==> src/rtl/multi_reg_loader.sv <==
// multi_reg_loader
//   Loads any of NUM_REGS registers (REG_W bits each) over a LANE_W-bit lane
//   using framed transfers. Load frames shift beats into a shadow register and
//   commit it atomically after the last beat. Readback frames stream a register
//   out MS lane first. A start while busy aborts and restarts. Clear zeroes one
//   register. An out-of-range select is rejected with a sel_err pulse.
//
// Ports
//   clk, rst_n          clock, asynchronous active-low reset
//   start, mode, sel    frame request (mode 0 = load, 1 = readback), target index
//   din, din_valid      load data beat
//   clear               zero the register selected by sel (idle only)
//   dout, dout_valid    readback beat
//   busy, done          frame in progress / one-cycle completion pulse
//   sel_err             one-cycle pulse on start/clear with sel >= NUM_REGS
//   regs                committed registers, register i at [i*REG_W +: REG_W]
module multi_reg_loader #(
  parameter int LANE_W   = 4,
  parameter int REG_W    = 32,
  parameter int NUM_REGS = 4,
  parameter int SEL_W    = 2
) (
  input  logic                      clk,
  input  logic                      rst_n,
  input  logic                      start,
  input  logic                      mode,
  input  logic [SEL_W-1:0]          sel,
  input  logic [LANE_W-1:0]         din,
  input  logic                      din_valid,
  input  logic                      clear,
  output logic [LANE_W-1:0]         dout,
  output logic                      dout_valid,
  output logic                      busy,
  output logic                      done,
  output logic                      sel_err,
  output logic [NUM_REGS*REG_W-1:0] regs
);

  localparam int BEATS = REG_W / LANE_W;
  localparam int CNT_W = $clog2(BEATS + 1);
  localparam logic [CNT_W-1:0] LAST = CNT_W'(BEATS - 1);
  localparam logic [CNT_W-1:0] FULL = CNT_W'(BEATS);

  localparam logic [1:0] S_IDLE = 2'd0;
  localparam logic [1:0] S_LOAD = 2'd1;
  localparam logic [1:0] S_READ = 2'd2;

  logic [1:0]                state_q, state_d;
  logic [SEL_W-1:0]          sel_q, sel_d;
  logic [REG_W-1:0]          shadow_q, shadow_d;
  logic [CNT_W-1:0]          cnt_q, cnt_d;
  logic [NUM_REGS*REG_W-1:0] regs_q, regs_d;
  logic [LANE_W-1:0]         dout_q, dout_d;
  logic                      dout_valid_q, dout_valid_d;
  logic                      busy_q, busy_d;
  logic                      done_q, done_d;
  logic                      sel_err_q, sel_err_d;

  logic [31:0]      sel_ext;
  logic             sel_ok;
  logic [REG_W-1:0] sel_word;
  logic [REG_W-1:0] shadow_in;

  assign sel_ext   = 32'(sel);
  assign sel_ok    = sel_ext < 32'(NUM_REGS);
  // Shadow with the current beat appended in the LS lane; after BEATS beats
  // the first beat has walked up to the MS lane.
  assign shadow_in = (shadow_q << LANE_W) | REG_W'(din);

  // Register addressed by the sel input, used to seed a readback frame.
  always_comb begin
    sel_word = '0;
    for (int i = 0; i < NUM_REGS; i++) begin
      if (SEL_W'(i) == sel) sel_word = regs_q[i*REG_W +: REG_W];
    end
  end

  always_comb begin
    state_d      = state_q;
    sel_d        = sel_q;
    shadow_d     = shadow_q;
    cnt_d        = cnt_q;
    regs_d       = regs_q;
    dout_d       = dout_q;
    dout_valid_d = 1'b0;
    busy_d       = busy_q;
    done_d       = 1'b0;
    sel_err_d    = 1'b0;

    if (start && !sel_ok) sel_err_d = 1'b1;

    if (start && sel_ok) begin
      // A valid start always (re)starts a frame, abandoning any frame in flight.
      sel_d  = sel;
      busy_d = 1'b1;
      if (!mode) begin
        state_d  = S_LOAD;
        shadow_d = '0;
        cnt_d    = '0;
      end else begin
        // The first beat is issued straight from the register so it appears
        // in the cycle right after start.
        state_d      = S_READ;
        shadow_d     = sel_word << LANE_W;
        dout_d       = sel_word[REG_W-1 -: LANE_W];
        dout_valid_d = 1'b1;
        cnt_d        = CNT_W'(1);
        done_d       = (BEATS == 1);
      end
    end else begin
      case (state_q)
        S_IDLE: begin
          if (clear && !start) begin
            if (sel_ok) begin
              for (int i = 0; i < NUM_REGS; i++) begin
                if (SEL_W'(i) == sel) regs_d[i*REG_W +: REG_W] = '0;
              end
            end else begin
              sel_err_d = 1'b1;
            end
          end
        end
        S_LOAD: begin
          if (din_valid) begin
            shadow_d = shadow_in;
            cnt_d    = cnt_q + 1'b1;
            if (cnt_q == LAST) begin
              for (int i = 0; i < NUM_REGS; i++) begin
                if (SEL_W'(i) == sel_q) regs_d[i*REG_W +: REG_W] = shadow_in;
              end
              done_d  = 1'b1;
              busy_d  = 1'b0;
              state_d = S_IDLE;
              cnt_d   = '0;
            end
          end
        end
        S_READ: begin
          // One extra cycle after the last beat keeps busy high alongside done.
          if (cnt_q == FULL) begin
            state_d = S_IDLE;
            busy_d  = 1'b0;
          end else begin
            dout_d       = shadow_q[REG_W-1 -: LANE_W];
            shadow_d     = shadow_q << LANE_W;
            dout_valid_d = 1'b1;
            cnt_d        = cnt_q + 1'b1;
            done_d       = (cnt_q == LAST);
          end
        end
        default: begin
          state_d = S_IDLE;
          busy_d  = 1'b0;
        end
      endcase
    end
  end

  always_ff @(posedge clk or negedge rst_n) begin
    if (!rst_n) begin
      state_q      <= S_IDLE;
      sel_q        <= '0;
      shadow_q     <= '0;
      cnt_q        <= '0;
      regs_q       <= '0;
      dout_q       <= '0;
      dout_valid_q <= 1'b0;
      busy_q       <= 1'b0;
      done_q       <= 1'b0;
      sel_err_q    <= 1'b0;
    end else begin
      state_q      <= state_d;
      sel_q        <= sel_d;
      shadow_q     <= shadow_d;
      cnt_q        <= cnt_d;
      regs_q       <= regs_d;
      dout_q       <= dout_d;
      dout_valid_q <= dout_valid_d;
      busy_q       <= busy_d;
      done_q       <= done_d;
      sel_err_q    <= sel_err_d;
    end
  end

  assign dout       = dout_q;
  assign dout_valid = dout_valid_q;
  assign busy       = busy_q;
  assign done       = done_q;
  assign sel_err    = sel_err_q;
  assign regs       = regs_q;

endmodule

==> config.mk <==
export PLATFORM = ihp-sg13g2
export DESIGN_NAME = multi_reg_loader
export DESIGN_NICKNAME = d
export VERILOG_FILES = /design/src/rtl/multi_reg_loader.sv
export SDC_FILE = /design/constraint.sdc
export NUM_CORES = 1
export LEC_CHECK = 0
export BUFFER_PORTS_ARGS = -buffer_cell sg13g2_buf_2
export CORE_ASPECT_RATIO = 1.1
export CORE_MARGIN = 25
export CORE_UTILIZATION = 50
export CTS_CLUSTER_DIAMETER = 150
export CTS_CLUSTER_SIZE = 8
export DETAILED_ROUTE_END_ITERATION = 10
export MAX_ROUTING_LAYER = Metal4
export PLACE_DENSITY = 0.71
export SLEW_MARGIN = 10
export SYNTH_ARGS = -nofsm -noshare
export SYNTH_HDL_FRONTEND = slang
export SYNTH_SLANG_ARGS = --single-unit
==> constraint.sdc <==
create_clock -name clk -period 1.5 [get_ports clk]
set_clock_uncertainty 0.1 [all_clocks]
set_input_delay 0.15 -clock clk [delete_from_list [all_inputs] [get_ports clk]]
set_output_delay 0.15 -clock clk [all_outputs]
set_load 0.01 [all_outputs]
# Yosys cells after proc, flatten, opt, wreduce, memory -nomap -nowiden
# Index checks and enable logic that the tools add are counted.
[totals] regBits=176 input_bits=12 output_inout_bits=136 elab_cells=121
[classes] add_sub_neg=1 n_lt_le_gt_ge=1 eq_ne=29 mux=57 bitwise_logic=2 reduce_logical=18
[op_table] op="$mux 128" count=4
[op_table] op="$mux 32" count=16
[op_table] op="$pmux 128 s2" count=1
[op_table] op="$pmux 32 s2" count=1
[op_table] op="$mux 4" count=8
[op_table] op="$or 32x4->32" count=1
[op_table] op="$reduce_and 8->1" count=4
[op_table] op="$ne 2x2->1 const B" count=15
[op_table] op="$mux 1" count=18
[op_table] op="$ne 3x3->1 const B" count=4
[op_table] op="$mux 2" count=5
[op_table] op="$eq 2x2->1 const A" count=4
[op_table] op="$pmux 4 s2" count=1
[op_table] op="$logic_not 2->1" count=3
[op_table] op="$pmux 2 s3" count=1
[op_table] op="$reduce_and 3->1" count=2
[op_table] op="$add 4x1->4 const B" count=1
[op_table] op="$eq 1x2->1 const A" count=2
[op_table] op="$eq 4x3->1 const B" count=1
[op_table] op="$eq 4x4->1 const B" count=1
[op_table] op="$reduce_and 4->1" count=1
[op_table] op="$reduce_bool 2->1" count=2
[op_table] op="$logic_and 1x1->1" count=3
[op_table] op="$lt 2x3->1 const B" count=1
[op_table] op="7 further kinds" count=8

# Depth between registers and ports, before layout
# Gate-level depths: netlist (run 1).
[depth] ltp_word=8 mapped_depth=7 depth_no_buf=4

# Least setup slack after synthesis (run 1)
# No wires, ideal clock.
[synth_timing] path_type="register to register" start="reg cnt_q[0]" end="reg regs_q[92] (netlist: regs[92])" setup_ps=122 arrival_time_ps=1009 required_ps=1278 setup_slack_ps=269 path_stages_with_launch=8 path_buffers=3 synth_period_minus_slack_ps=1231 cell_sequence="dfrbpq_1 nand3_1 buf_2 o21ai_1 and3_1 buf_8 buf_8 mux2_1"
[synth_between] elab_chain_len=3
[synth_lines] item="from (decl)" line="51" rtl="logic [CNT_W-1:0] cnt_q, cnt_d;"
[synth_lines] item="from (signal assigned)" line="175" rtl="cnt_q <= cnt_d;"
[synth_lines] item="$eq 4x3->1" line="127" rtl="if (cnt_q == LAST) begin"
[synth_lines] item="$ne 2x2->1 (no line)"
[synth_lines] item="$reduce_and 8->1 (no line)"
[synth_lines] item="to (signal assigned)" line="176" rtl="regs_q <= regs_d;"
[synth_lines] item="to (decl)" line="52" rtl="logic [NUM_REGS*REG_W-1:0] regs_q, regs_d;"
# No other way between the ends.
# A chain may end at the register's enable or synchronous reset.

# Worst setup path after layout (run 1)
[layout_timing] start="reg state_q[0]" end="reg regs_q[85] (netlist: regs[85])"
[layout_between] elab_chain_len=3 word_cells_on_any_way=11 classes_between="7 x eq/ne; 1 x mux; 3 x reduce/logical"
[layout_lines] item="from (decl)" line="48" rtl="logic [1:0] state_q, state_d;"
[layout_lines] item="from (signal assigned)" line="172" rtl="state_q <= state_d;"
[layout_lines] item="$eq 2x1->1 / $logic_not 2->1 (equally long branches)" line="111" rtl="case (state_q)"
[layout_lines] item="$ne 2x2->1 (no line) / $reduce_bool 2->1 (equally long branches)"
[layout_lines] item="$reduce_and 8->1 (no line)"
# Several ways; a longest one is shown, not always the timed one.

==> results of run 1 <==
-- cell families after synthesis --
family | share of synthesized area
AO/OA/AOI/OAI | 0.0728
other | 0.000471
XOR/XNOR | 0.000943
AND/OR/NAND/NOR | 0.0760
flip-flops | 0.557
multiplexers | 0.237
buffers and inverters | 0.0562
-- worst max-delay path: stages (launching register included) --
cell,delay [ns]
dfrbpq_1,0.23
nand3b_1,0.14
o21ai_1,0.20
and3_1,0.19
buf_2,0.18
buf_8,0.13
mux2_1,0.19
-- area by class of cell --
class / count / share of cell area
Tie cell: 1 / 0.000385
Multi-Input combinational cell: 420 / 0.315
Sequential cell: 175 / 0.454
Inverter: 7 / 0.00202
Clock inverter: 15 / 0.00433
Clock buffer: 49 / 0.0797
Timing Repair Buffer: 278 / 0.144
-- repair_timing --
action | CTS | global route
setup buffers | 0 | 0
hold endpoints to repair | 25 | 0
hold buffers | 6 | 0
resized for setup | 0 | 1
endpoints found under the setup margin | 0 | 6
-- sequential cells by signal, indices dropped and copies added, names as in the netlist --
register,cells
dout,4
done,1
sel_q,2
dout_valid,1
busy,1
regs,128
cnt_q,4
state_q,2
shadow_q,32
-- per-stage QoR --
stage / std cells / area [µm²] / setup WS [ns]
after floorplan: 665 / 15400 / 0.269
after global placement: 875 / 17200 / 0.125
after detailed placement: 875 / 17200 / 0.0745
after CTS: 945 / 18900 / 0.0462
after global routing: 945 / 18900 / 0.000704
final: 945 / 18900 / 0.0199
-- layout by cell type (no fill, tap or decap), types with 22 or more instances in the layout --
cell type / synthesis / routed
inv_1: 7 / 22
mux2_1: 142 / 142
mux4_1: 28 / 28
and2_1: 63 / 63
a22oi_1: 32 / 32
buf_8: 13 / 48
buf_2: 20 / 172
o21ai_1: 43 / 43
nand2_1: 30 / 30
a21oi_1: 38 / 38
dfrbpq_1: 175 / 175
buf_1: 24 / 73
-- power by group through the flow --
stage	clock (W)	sequential (W)	combinational [W]
floorplan	0	0.00715	0.000663
global placement	0	0.00713	0.00125
detailed placement	0	0.00715	0.00128
CTS	0.00476	0.00710	0.00130
global route	0.00498	0.00714	0.00139
finish	0.00472	0.00710	0.00128
-- per-layer routing --
| metal | vias up | track usage | share of wire |
|---|---|---|---|
| Metal1 | 3120 | - | - |
| Metal2 | 2980 | 0.219 | 0.53 |
| Metal3 | 98 | 0.143 | 0.45 |
| Metal4 | 0 | 0.000691 | 0.017 |
| Metal5 | - | - | 0 |
-- final timing paths --
kind,startpoint,to,slack [ns],depth (start not counted)
worst max-delay path,state_q[0]$_DFFE_PN0P_,regs[85]$_DFFE_PN0P_,0.02,6
worst min-delay path,start,state_q[1]$_DFFE_PN0P_,0.05,3
worst max register to register,state_q[0]$_DFFE_PN0P_,regs[85]$_DFFE_PN0P_,0.02,6
worst min register to register,shadow_q[21]$_DFFE_PN0P_,shadow_q[25]$_DFFE_PN0P_,0.22,2
max in group asynchronous,rst_n,regs[63]$_DFFE_PN0P_,0.45,4
min in group asynchronous,rst_n,regs[81]$_DFFE_PN0P_,0.35,2
==> summary.txt, run 1 <==
Run status
  • Status: finished, violations left
  • Failing checks: max-fanout violations

Floorplanning
  • Die Ht: 234 µm
  • Ports: 148
  • Rows: 48
  • Die ar.: 0.0509 mm²
  • Initial Util: 0.509
  • Die width: 217 µm
  • Tapcell Cnt: 0
  • Core Area: 0.0302 mm²

Yosys
  • Yosys Warn Count: 1
  • FF+latch count, synth: 175
  • Syn Inst Count: 665
  • Post-synth top area cell: dfrbpq_1
  • Syn_nets: 677
  • Sequential area share after synthesis: 0.557
  • Share of the synthesized area in the top cell type: 0.557
  • Count leader, synth: dfrbpq_1
  • Avg Inst Size Synth: 23.2 µm²
  • Main synth FF type: dfrbpq_1
  • Top post-synthesis cells by area: dfrbpq_1 (56%), mux2_1 (17%), mux4_1 (6.9%)
  • Mapped Area: 0.0154 mm²
  • Yosys cell types: 27
  • Post-synth top cells: dfrbpq_1 (175), mux2_1 (142), and2_1 (63)

Global route
  • Total GRT Usage: 0.123
  • Vias in the first global route: 6,757
  • Initial antenna violation count: 0
  • Congestion Overflow GR: 0
  • First-pass GRT wire length: 51,600 µm
  • Largest net degree at the start of global routing: 17

Finish
  • Share of layout cells above drive strength 1: 0.262
  • Multi-input gate area: 0.00595 mm²
  • Antenna cells: 0
  • Fin util: 0.624
  • Final nets: 944
  • Area Growth Syn to Fin: 22.6%
  • Fillers: 1,426
  • Storage element area: 0.00857 mm²

Pwr
  • Maximum vdd drop: 18.7 mV
  • Leak pwr: 863 nW
  • Reg power frac: 0.542
  • Comb pwr share: 0.098
  • Power per Cell Area: 694 mW/mm²
  • Power Total: 0.0131 W
  • Clock Power Share: 0.360
  • Internal power: 0.0107 W
  • Switching part of the total: 0.180
  • Psw: 0.00235 W

Clocking
  • Clock Tree Buf Depth: 3
  • Clock sink count: 175
  • CTS Buf Count: 49
  • CTS tree: done
  • Root Buffer: buf_8
  • Worst skew pair latency: 0.38 ns
  • H-tree Lvls: 5
  • Clk pin slew, worst setup/hold paths: 0.03 ns

Place
  • Port-buffer cells: 146
  • Detail Placement HPWL: 25,800 µm
  • Placer Congestion: 0.664

Routing
  • Antenna Violating Nets Remaining: 0
  • Routed wire length: 33,700 µm
  • Pre-antenna DRT Iters: 4
  • Wire per inst: 35.7 µm
  • Metal2 WL: 17,800 µm
  • DRT iter0 DRCs: 363
  • DRC: 0
  • Vias per inst: 6.56
  • Total length of routed Metal4 wires: 575 µm
  • DR WL Metal3: 15,400 µm
  • DR vias: 6,198

Timing
  • Setup TNS: 0 ns
  • Final worst-path cycle share: 0.987
  • Unrepaired setup endpoints after global routing: false
  • Hold slack: 0.0529 ns
  • Highest achievable clock rate: 676 MHz
  • Final Max Slew Viols: 0
  • Crit path time final: 1.48 ns
  • Worst Max-Slew Pin Slew: 0.249 ns
  • Max-fanout violation count: 1
  • Max-slew headroom: 0.901
  • Final setup viols: 0
  • Hold Fails Final Rpt: 0

Critical path
  • WP data arrival: 1.63 ns
  • Critical path type: flop to flop
  • CP max FO: 8
  • Worst EP required: 1.65 ns
  • Element type at the critical path start: flop
  • Crit end category: flop

Min path
  • Hold Path Class: input pin to flop

Run
  • Max Cap Viol: 0
Power figures use the tool's default switching activity.
==> run 2, diff against run 1 <==
--- a/config.mk
+++ b/config.mk
@@ -5,6 +5,7 @@
 export SDC_FILE = /design/constraint.sdc
 export NUM_CORES = 1
 export LEC_CHECK = 0
+export ABC_AREA = 1
 export BUFFER_PORTS_ARGS = -buffer_cell sg13g2_buf_2
 export CORE_ASPECT_RATIO = 1.1
 export CORE_MARGIN = 25
@@ -13,7 +14,7 @@
 export CTS_CLUSTER_SIZE = 8
 export DETAILED_ROUTE_END_ITERATION = 10
 export MAX_ROUTING_LAYER = Metal4
-export PLACE_DENSITY = 0.71
+export PLACE_DENSITY = 0.7
 export SLEW_MARGIN = 10
 export SYNTH_ARGS = -nofsm -noshare
 export SYNTH_HDL_FRONTEND = slang
==> run 2 against run 1 <==
  * The run still ends with max-fanout violations unresolved
  * Power rose by 11%
  * Non-clock buffer count grew 39
  * Register-to-register slack better by 0.08 ns
  * Largest cell class unchanged
  * Combinational power rose by 64%
  * Synthesized area up 8.1%
  * Highest routed layer unchanged
  * Hold slack better by 0.0076 ns
  * Largest power group unchanged
  * Fmax increased by 5.4%
  * First-iteration DRC count up 58%
  * Critical path type unchanged
  * Synthesized cell count up 77%
==> summary.txt, run 2 <==
Run status
  • Status: finished, violations left
  • Failing checks: max-fanout violations

Timing
  • Crit path time final: 1.40 ns
  • Hold Fails Final Rpt: 0
  • Hold slack: 0.0605 ns
  • Worst Max-Slew Pin Slew: 0.305 ns
  • Max-slew headroom: 0.879
  • Final worst-path cycle share: 0.936
  • Setup TNS: 0 ns
  • Final Max Slew Viols: 0
  • Highest achievable clock rate: 712 MHz
  • Max-fanout violation count: 1
  • Final setup viols: 0

Routing
  • Vias per inst: 5.84
  • Routed wire length: 40,900 µm
  • Pre-antenna DRT Iters: 5
  • DRC: 0
  • DR vias: 8,620
  • Wire per inst: 27.7 µm
  • DRT iter0 DRCs: 574
  • Antenna Violating Nets Remaining: 0

Global route
  • First-pass GRT wire length: 61,700 µm
  • Total GRT Usage: 0.138
  • Vias in the first global route: 8,563
  • Largest net degree at the start of global routing: 17
  • Congestion Overflow GR: 0
  • Initial antenna violation count: 0

Yosys
  • Yosys cell types: 21
  • Post-synth top cells: nand2_1 (416), nor2_1 (187), dfrbpq_1 (175)
  • FF+latch count, synth: 175
  • Main synth FF type: dfrbpq_1
  • Mapped Area: 0.0166 mm²
  • Syn_nets: 1,189
  • Share of the synthesized area in the top cell type: 0.515
  • Count leader, synth: nand2_1
  • Top post-synthesis cells by area: dfrbpq_1 (52%), nand2_1 (18%), nor2_1 (8.2%)
  • Yosys Warn Count: 1
  • Post-synth top area cell: dfrbpq_1
  • Avg Inst Size Synth: 14.1 µm²
  • Syn Inst Count: 1,177
  • Sequential area share after synthesis: 0.515

Finish
  • Highest-count cells in the layout ignoring fill and taps: nand2_1 (415), buf_2 (184), dfrbpq_1 (174), nor2_1 (173), nand3_1 (137)
  • Area Growth Syn to Fin: 22.4%
  • Most common cell after layout, fill and taps aside: nand2_1
  • Largest register FFs: 128
  • Final nets: 1,475
  • Share of layout cells above drive strength 1: 0.198
  • Antenna cells: 0

Place
  • Placer Congestion: 0.647
  • Port-buffer cells: 146
  • Detail Placement HPWL: 31,700 µm

Floorplanning
  • Initial Util: 0.508
  • Tapcell Cnt: 0
  • Die Ht: 241 µm
  • Core Area: 0.0327 mm²
  • Die width: 224 µm
  • Rows: 50
  • Ports: 148
  • Die ar.: 0.0540 mm²

Pwr
  • Power per Cell Area: 716 mW/mm²
  • Leak pwr: 895 nW
  • Maximum vdd drop: 14.6 mV

Clocking
  • CTS tree: done
  • Clock Tree Buf Depth: 3
  • CTS Buf Count: 49
  • H-tree Lvls: 5
  • Clock sink count: 175
  • Clk pin slew, worst setup/hold paths: 0.03 ns
  • Worst skew pair latency: 0.37 ns
  • Root Buffer: buf_8

Min path
  • Hold Startpoint: din_valid
  • Worst Hold End: busy$_DFFE_PN0P_
  • Hold Path Class: input pin to flop
  • Hold path cells: 6

Run
  • Max Cap Viol: 0

Critical path
  • WP data arrival: 1.56 ns
  • Critical R2R Launch: cnt_q[0]$_DFFE_PN0P_
  • Critical path type: flop to flop
  • CP max FO: 8
  • Element type at the critical path start: flop
  • Crit path cell chain: nand2_2 -> nor3_2 -> nor2_1 -> nor2b_1 -> buf_8 -> nand2_2 -> buf_2 -> buf_4 -> nand2_1 -> nand2_1
  • Slowest-stage cell, CP: dfrbpq_1
  • Largest stage delay, worst path: 0.21 ns
  • Worst EP required: 1.66 ns
  • Crit end category: flop
  • Endpoint of the worst register-to-register path: regs[76]$_DFFE_PN0P_
  • Reg-to-reg setup timing slack: 0.1 ns
  • FF-to-FF path depth: 10
run 2: cell count changes in the layout (fill, tap and decap cells not counted), moves of 12 or more:
cell	before	now
nand2_1	30	415
buf_2	172	184
nand3_1	13	137
nor2_2	0	17
buf_1	73	89
a22oi_1	32	2
mux2_1	142	0
o21ai_1	43	70
mux4_1	28	0
a21oi_1	38	14
inv_1	22	87
and2_1	63	1
nor2_1	6	173
run 2: cell families after synthesis:
group           after synthesis  share of synthesized area
simple gates                761                      0.351
compound gates               86                     0.0471
other cells                   1                   0.000436
flops                       175                      0.515
buf+inv                     154                     0.0866
run 2: critical path: cells and delay by family, from the launching register on:
kind	cells	cell delay, ns
AND/OR/NAND/NOR	7	0.60
buffers and inverters	3	0.37
flip-flops	1	0.21
run 2: power breakdown:
part           switching [W]  internal (W)
clock                0.00155       0.00319
sequential          0.000372       0.00736
combinational        0.00125      0.000848
run 2: worst max path at each step:
stage	startpoint	endpoint	cells past startpoint
final	cnt_q[0]$_DFFE_PN0P_	regs[76]$_DFFE_PN0P_	10
after floorplan	state_q[1]$_DFFE_PN0P_	regs[62]$_DFFE_PN0P_	10
after CTS	cnt_q[0]$_DFFE_PN0P_	regs[70]$_DFFE_PN0P_	10
after detailed placement	cnt_q[0]$_DFFE_PN0P_	regs[70]$_DFFE_PN0P_	10
after global placement	state_q[0]$_DFFE_PN0P_	regs[45]$_DFFE_PN0P_	8
after global routing	cnt_q[0]$_DFFE_PN0P_	regs[76]$_DFFE_PN0P_	10
run 2: per-stage QoR:
step	utilization	setup WS (ns)	std cells	instance area, µm²	power [W]
5_1_grt	0.622	-0.00223	1476	20400	0.0151
3_3_place_gp	0.564	0.0408	1400	18500	0.00981
3_5_place_dp	0.564	0.0362	1400	18500	0.00985
2_1_floorplan	-	0.335	1177	16600	0.00880
6_report	0.622	0.0962	1476	20400	0.0146
4_1_cts	0.618	0.00827	1474	20200	0.0146
run 2: final cells by class:
cell class / instances / area, µm²
inverter: 72 / 392
sequential: 175 / 8570
fill: 1769 / 12400
multi-input combinational: 847 / 6680
clock buffer: 49 / 1500
clock inverter: 15 / 81.6
tie: 1 / 7.26
timing repair buffer: 317 / 3130
run 2: per-layer routing:
metal,share of wire,wire length [µm],vias up,GRT usage
Metal4,0.044,1820,0,0.00493
Metal1,-,-,4407,-
Metal3,0.44,18100,255,0.157
Metal5,0,0,-,-
Metal2,0.51,21000,3958,0.247
run 2: timing repair:
action / in CTS / in global routing
setup buffers: 0 / 2
resized for setup: 0 / 30
hold endpoints to repair: 24 / 0
endpoints found under the setup margin: 0 / 132
hold buffers: 10 / 0
==> run 3, diff against run 2 <==
--- a/config.mk
+++ b/config.mk
@@ -11,10 +11,10 @@
 export CORE_MARGIN = 25
 export CORE_UTILIZATION = 50
 export CTS_CLUSTER_DIAMETER = 150
-export CTS_CLUSTER_SIZE = 8
+export CTS_CLUSTER_SIZE = 6
 export DETAILED_ROUTE_END_ITERATION = 10
 export MAX_ROUTING_LAYER = Metal4
-export PLACE_DENSITY = 0.7
+export PLACE_DENSITY = 0.74
 export SLEW_MARGIN = 10
 export SYNTH_ARGS = -nofsm -noshare
 export SYNTH_HDL_FRONTEND = slang
==> run 3 against run 2 <==
  * The run still ends with max-fanout violations unresolved
  * Die area unchanged
  * Cell count grew 1.2%
  * Utilization rose by 0.17 points
  * Critical endpoint is now regs[22]$_DFFE_PN0P_
  * Highest routed layer unchanged
==> summary.txt, run 3 (synthesis results as in run 2) <==
Clocking
  • Root Buffer: buf_8
  • CTS Buf Count: 49
  • Clock sink count: 175
  • Worst skew pair latency: 0.37 ns
  • Clk pin slew, worst setup/hold paths: 0.03 ns
  • Clock Tree Buf Depth: 3
  • H-tree Lvls: 5
  • CTS tree: done

Floorplanning
  • Rows: 50
  • Core Area: 0.0327 mm²
  • Tapcell Cnt: 0
  • Die ar.: 0.0540 mm²
  • Die width: 224 µm
  • Initial Util: 0.508
  • Die Ht: 241 µm
  • Ports: 148

Routing
  • Wire per inst: 27.7 µm
  • DRC: 0
  • DRT iter0 DRCs: 602
  • Metal2 WL: 21,000 µm
  • Pre-antenna DRT Iters: 5
  • DR vias: 8,792
  • Vias per inst: 5.89
  • DR WL Metal3: 18,100 µm
  • Antenna Violating Nets Remaining: 0
  • Total length of routed Metal4 wires: 2320 µm
  • Routed wire length: 41,400 µm

Global route
  • Vias in the first global route: 8,693
  • Initial antenna violation count: 0
  • Congestion Overflow GR: 0
  • Largest net degree at the start of global routing: 17
  • First-pass GRT wire length: 62,300 µm
  • Total GRT Usage: 0.138

Timing
  • Hold Fails Final Rpt: 0
  • Setup TNS: 0 ns
  • Max-fanout violation count: 1
  • Max-slew headroom: 0.895
  • Final worst-path cycle share: 0.943
  • Highest achievable clock rate: 707 MHz
  • Crit path time final: 1.41 ns
  • Final Max Slew Viols: 0
  • Worst Max-Slew Pin Slew: 0.263 ns
  • Final setup viols: 0

Critical path
  • Crit path from: state_q[1]$_DFFE_PN0P_
  • CP max FO: 7
  • WP data arrival: 1.56 ns
  • Critical path type: flop to flop
  • Crit end category: flop
  • Worst EP required: 1.65 ns
  • Critical R2R Launch: state_q[1]$_DFFE_PN0P_
  • Element type at the critical path start: flop

Place
  • Port-buffer cells: 146
  • Placer Congestion: 0.648
  • # placed instances: 1,411
  • Detail Placement HPWL: 32,000 µm

Finish
  • Fin util: 0.623
  • Most common cell after layout, fill and taps aside: nand2_1
  • Storage element area: 0.00857 mm²
  • Area Growth Syn to Fin: 22.7%
  • Fillers: 1,751
  • Multi-input gate area: 0.00669 mm²
  • Final nets: 1,492
  • Antenna cells: 0
  • Highest-count cells in the layout ignoring fill and taps: nand2_1 (416), buf_2 (188), dfrbpq_1 (174), nor2_1 (170), nand3_1 (137)
  • Largest register FFs: 128
  • Final Non-Filler Cells: 1,493
  • Share of layout cells above drive strength 1: 0.199

Pwr
  • Leak pwr: 894 nW
  • Power per Cell Area: 715 mW/mm²
  • Power Total: 0.0146 W
  • Maximum vdd drop: 15.1 mV

Run status
  • Status: finished, violations left
  • Failing checks: max-fanout violations

Run
  • Max Cap Viol: 0

Min path
  • Hold Path Class: input pin to async pin
[run 3: changes by cell type in the layout (fill, tap and decap cells not counted), moves of 3 or more]
cell | before | now
buf_1 | 89 | 105
buf_2 | 184 | 188
buf_4 | 17 | 22
buf_8 | 50 | 43
nor2_1 | 173 | 170
nor2_2 | 17 | 20
[run 3: worst paths after layout]
path                            cells after the start              endpoint  slack [ns]
worst max-delay path                               10  regs[22]$_DFFE_PN0P_        0.09
worst min-delay path                                2  regs[80]$_DFFE_PN0P_        0.05
worst max register to register                     10  regs[22]$_DFFE_PN0P_        0.09
worst min register to register                      2      busy$_DFFE_PN0P_        0.19
max in group asynchronous                           3  regs[87]$_DFFE_PN0P_        0.86
min in group clk                                    6      busy$_DFFE_PN0P_        0.06
[run 3: critical path, cell delays in order, from the launching register on]
cell,delay [ns]
dfrbpq_2,0.21
inv_1,0.06
nand2_1,0.06
buf_1,0.12
nor2_1,0.06
nor2b_2,0.08
buf_4,0.14
buf_1,0.13
buf_1,0.16
nand3_1,0.10
nand2_1,0.06
[run 3: through the flow]
step / setup slack [ns] / area (µm²) / hold WS [ns]
after floorplan: 0.335 / 16600 / 0.147
after global placement: 0.0509 / 18500 / 0.181
after detailed placement: 0.0127 / 18500 / 0.182
after CTS: 0.0185 / 20300 / 0.0378
after global routing: -0.00851 / 20400 / 0.0479
final: 0.0852 / 20400 / 0.0484
[run 3: layout make-up]
type | instances | share of cell area
Sequential cell | 175 | 0.420
Multi-Input combinational cell | 847 | 0.328
Timing Repair Buffer | 334 | 0.155
Clock buffer | 49 | 0.0737
Inverter | 72 | 0.0192
Clock inverter | 15 | 0.00400
Tie cell | 1 | 0.000355
[run 3: report_power, final]
part	total (W)	switching, W	internal (W)
sequential	0.00773	0.000376	0.00736
combinational	0.00211	0.00127	0.000846
clock	0.00474	0.00155	0.00319
total	0.0146	0.00319	0.0114
[run 3: what timing repair did]
action                                  4_1_cts  5_1_grt
setup buffers                                 3        6
cloned                                        0        0
hold buffers                                  9        0
hold endpoints to repair                     24        0
endpoints found under the setup margin        4      133
pin swaps                                     0        1
gates resized for setup                       0       30
[run 3: metal layers]
metal,vias to the layer above,share of wire,GRT usage
Metal1,4448,-,-
Metal5,-,0,-
Metal4,0,0.056,0.00647
Metal2,4028,0.51,0.251
Metal3,316,0.44,0.154
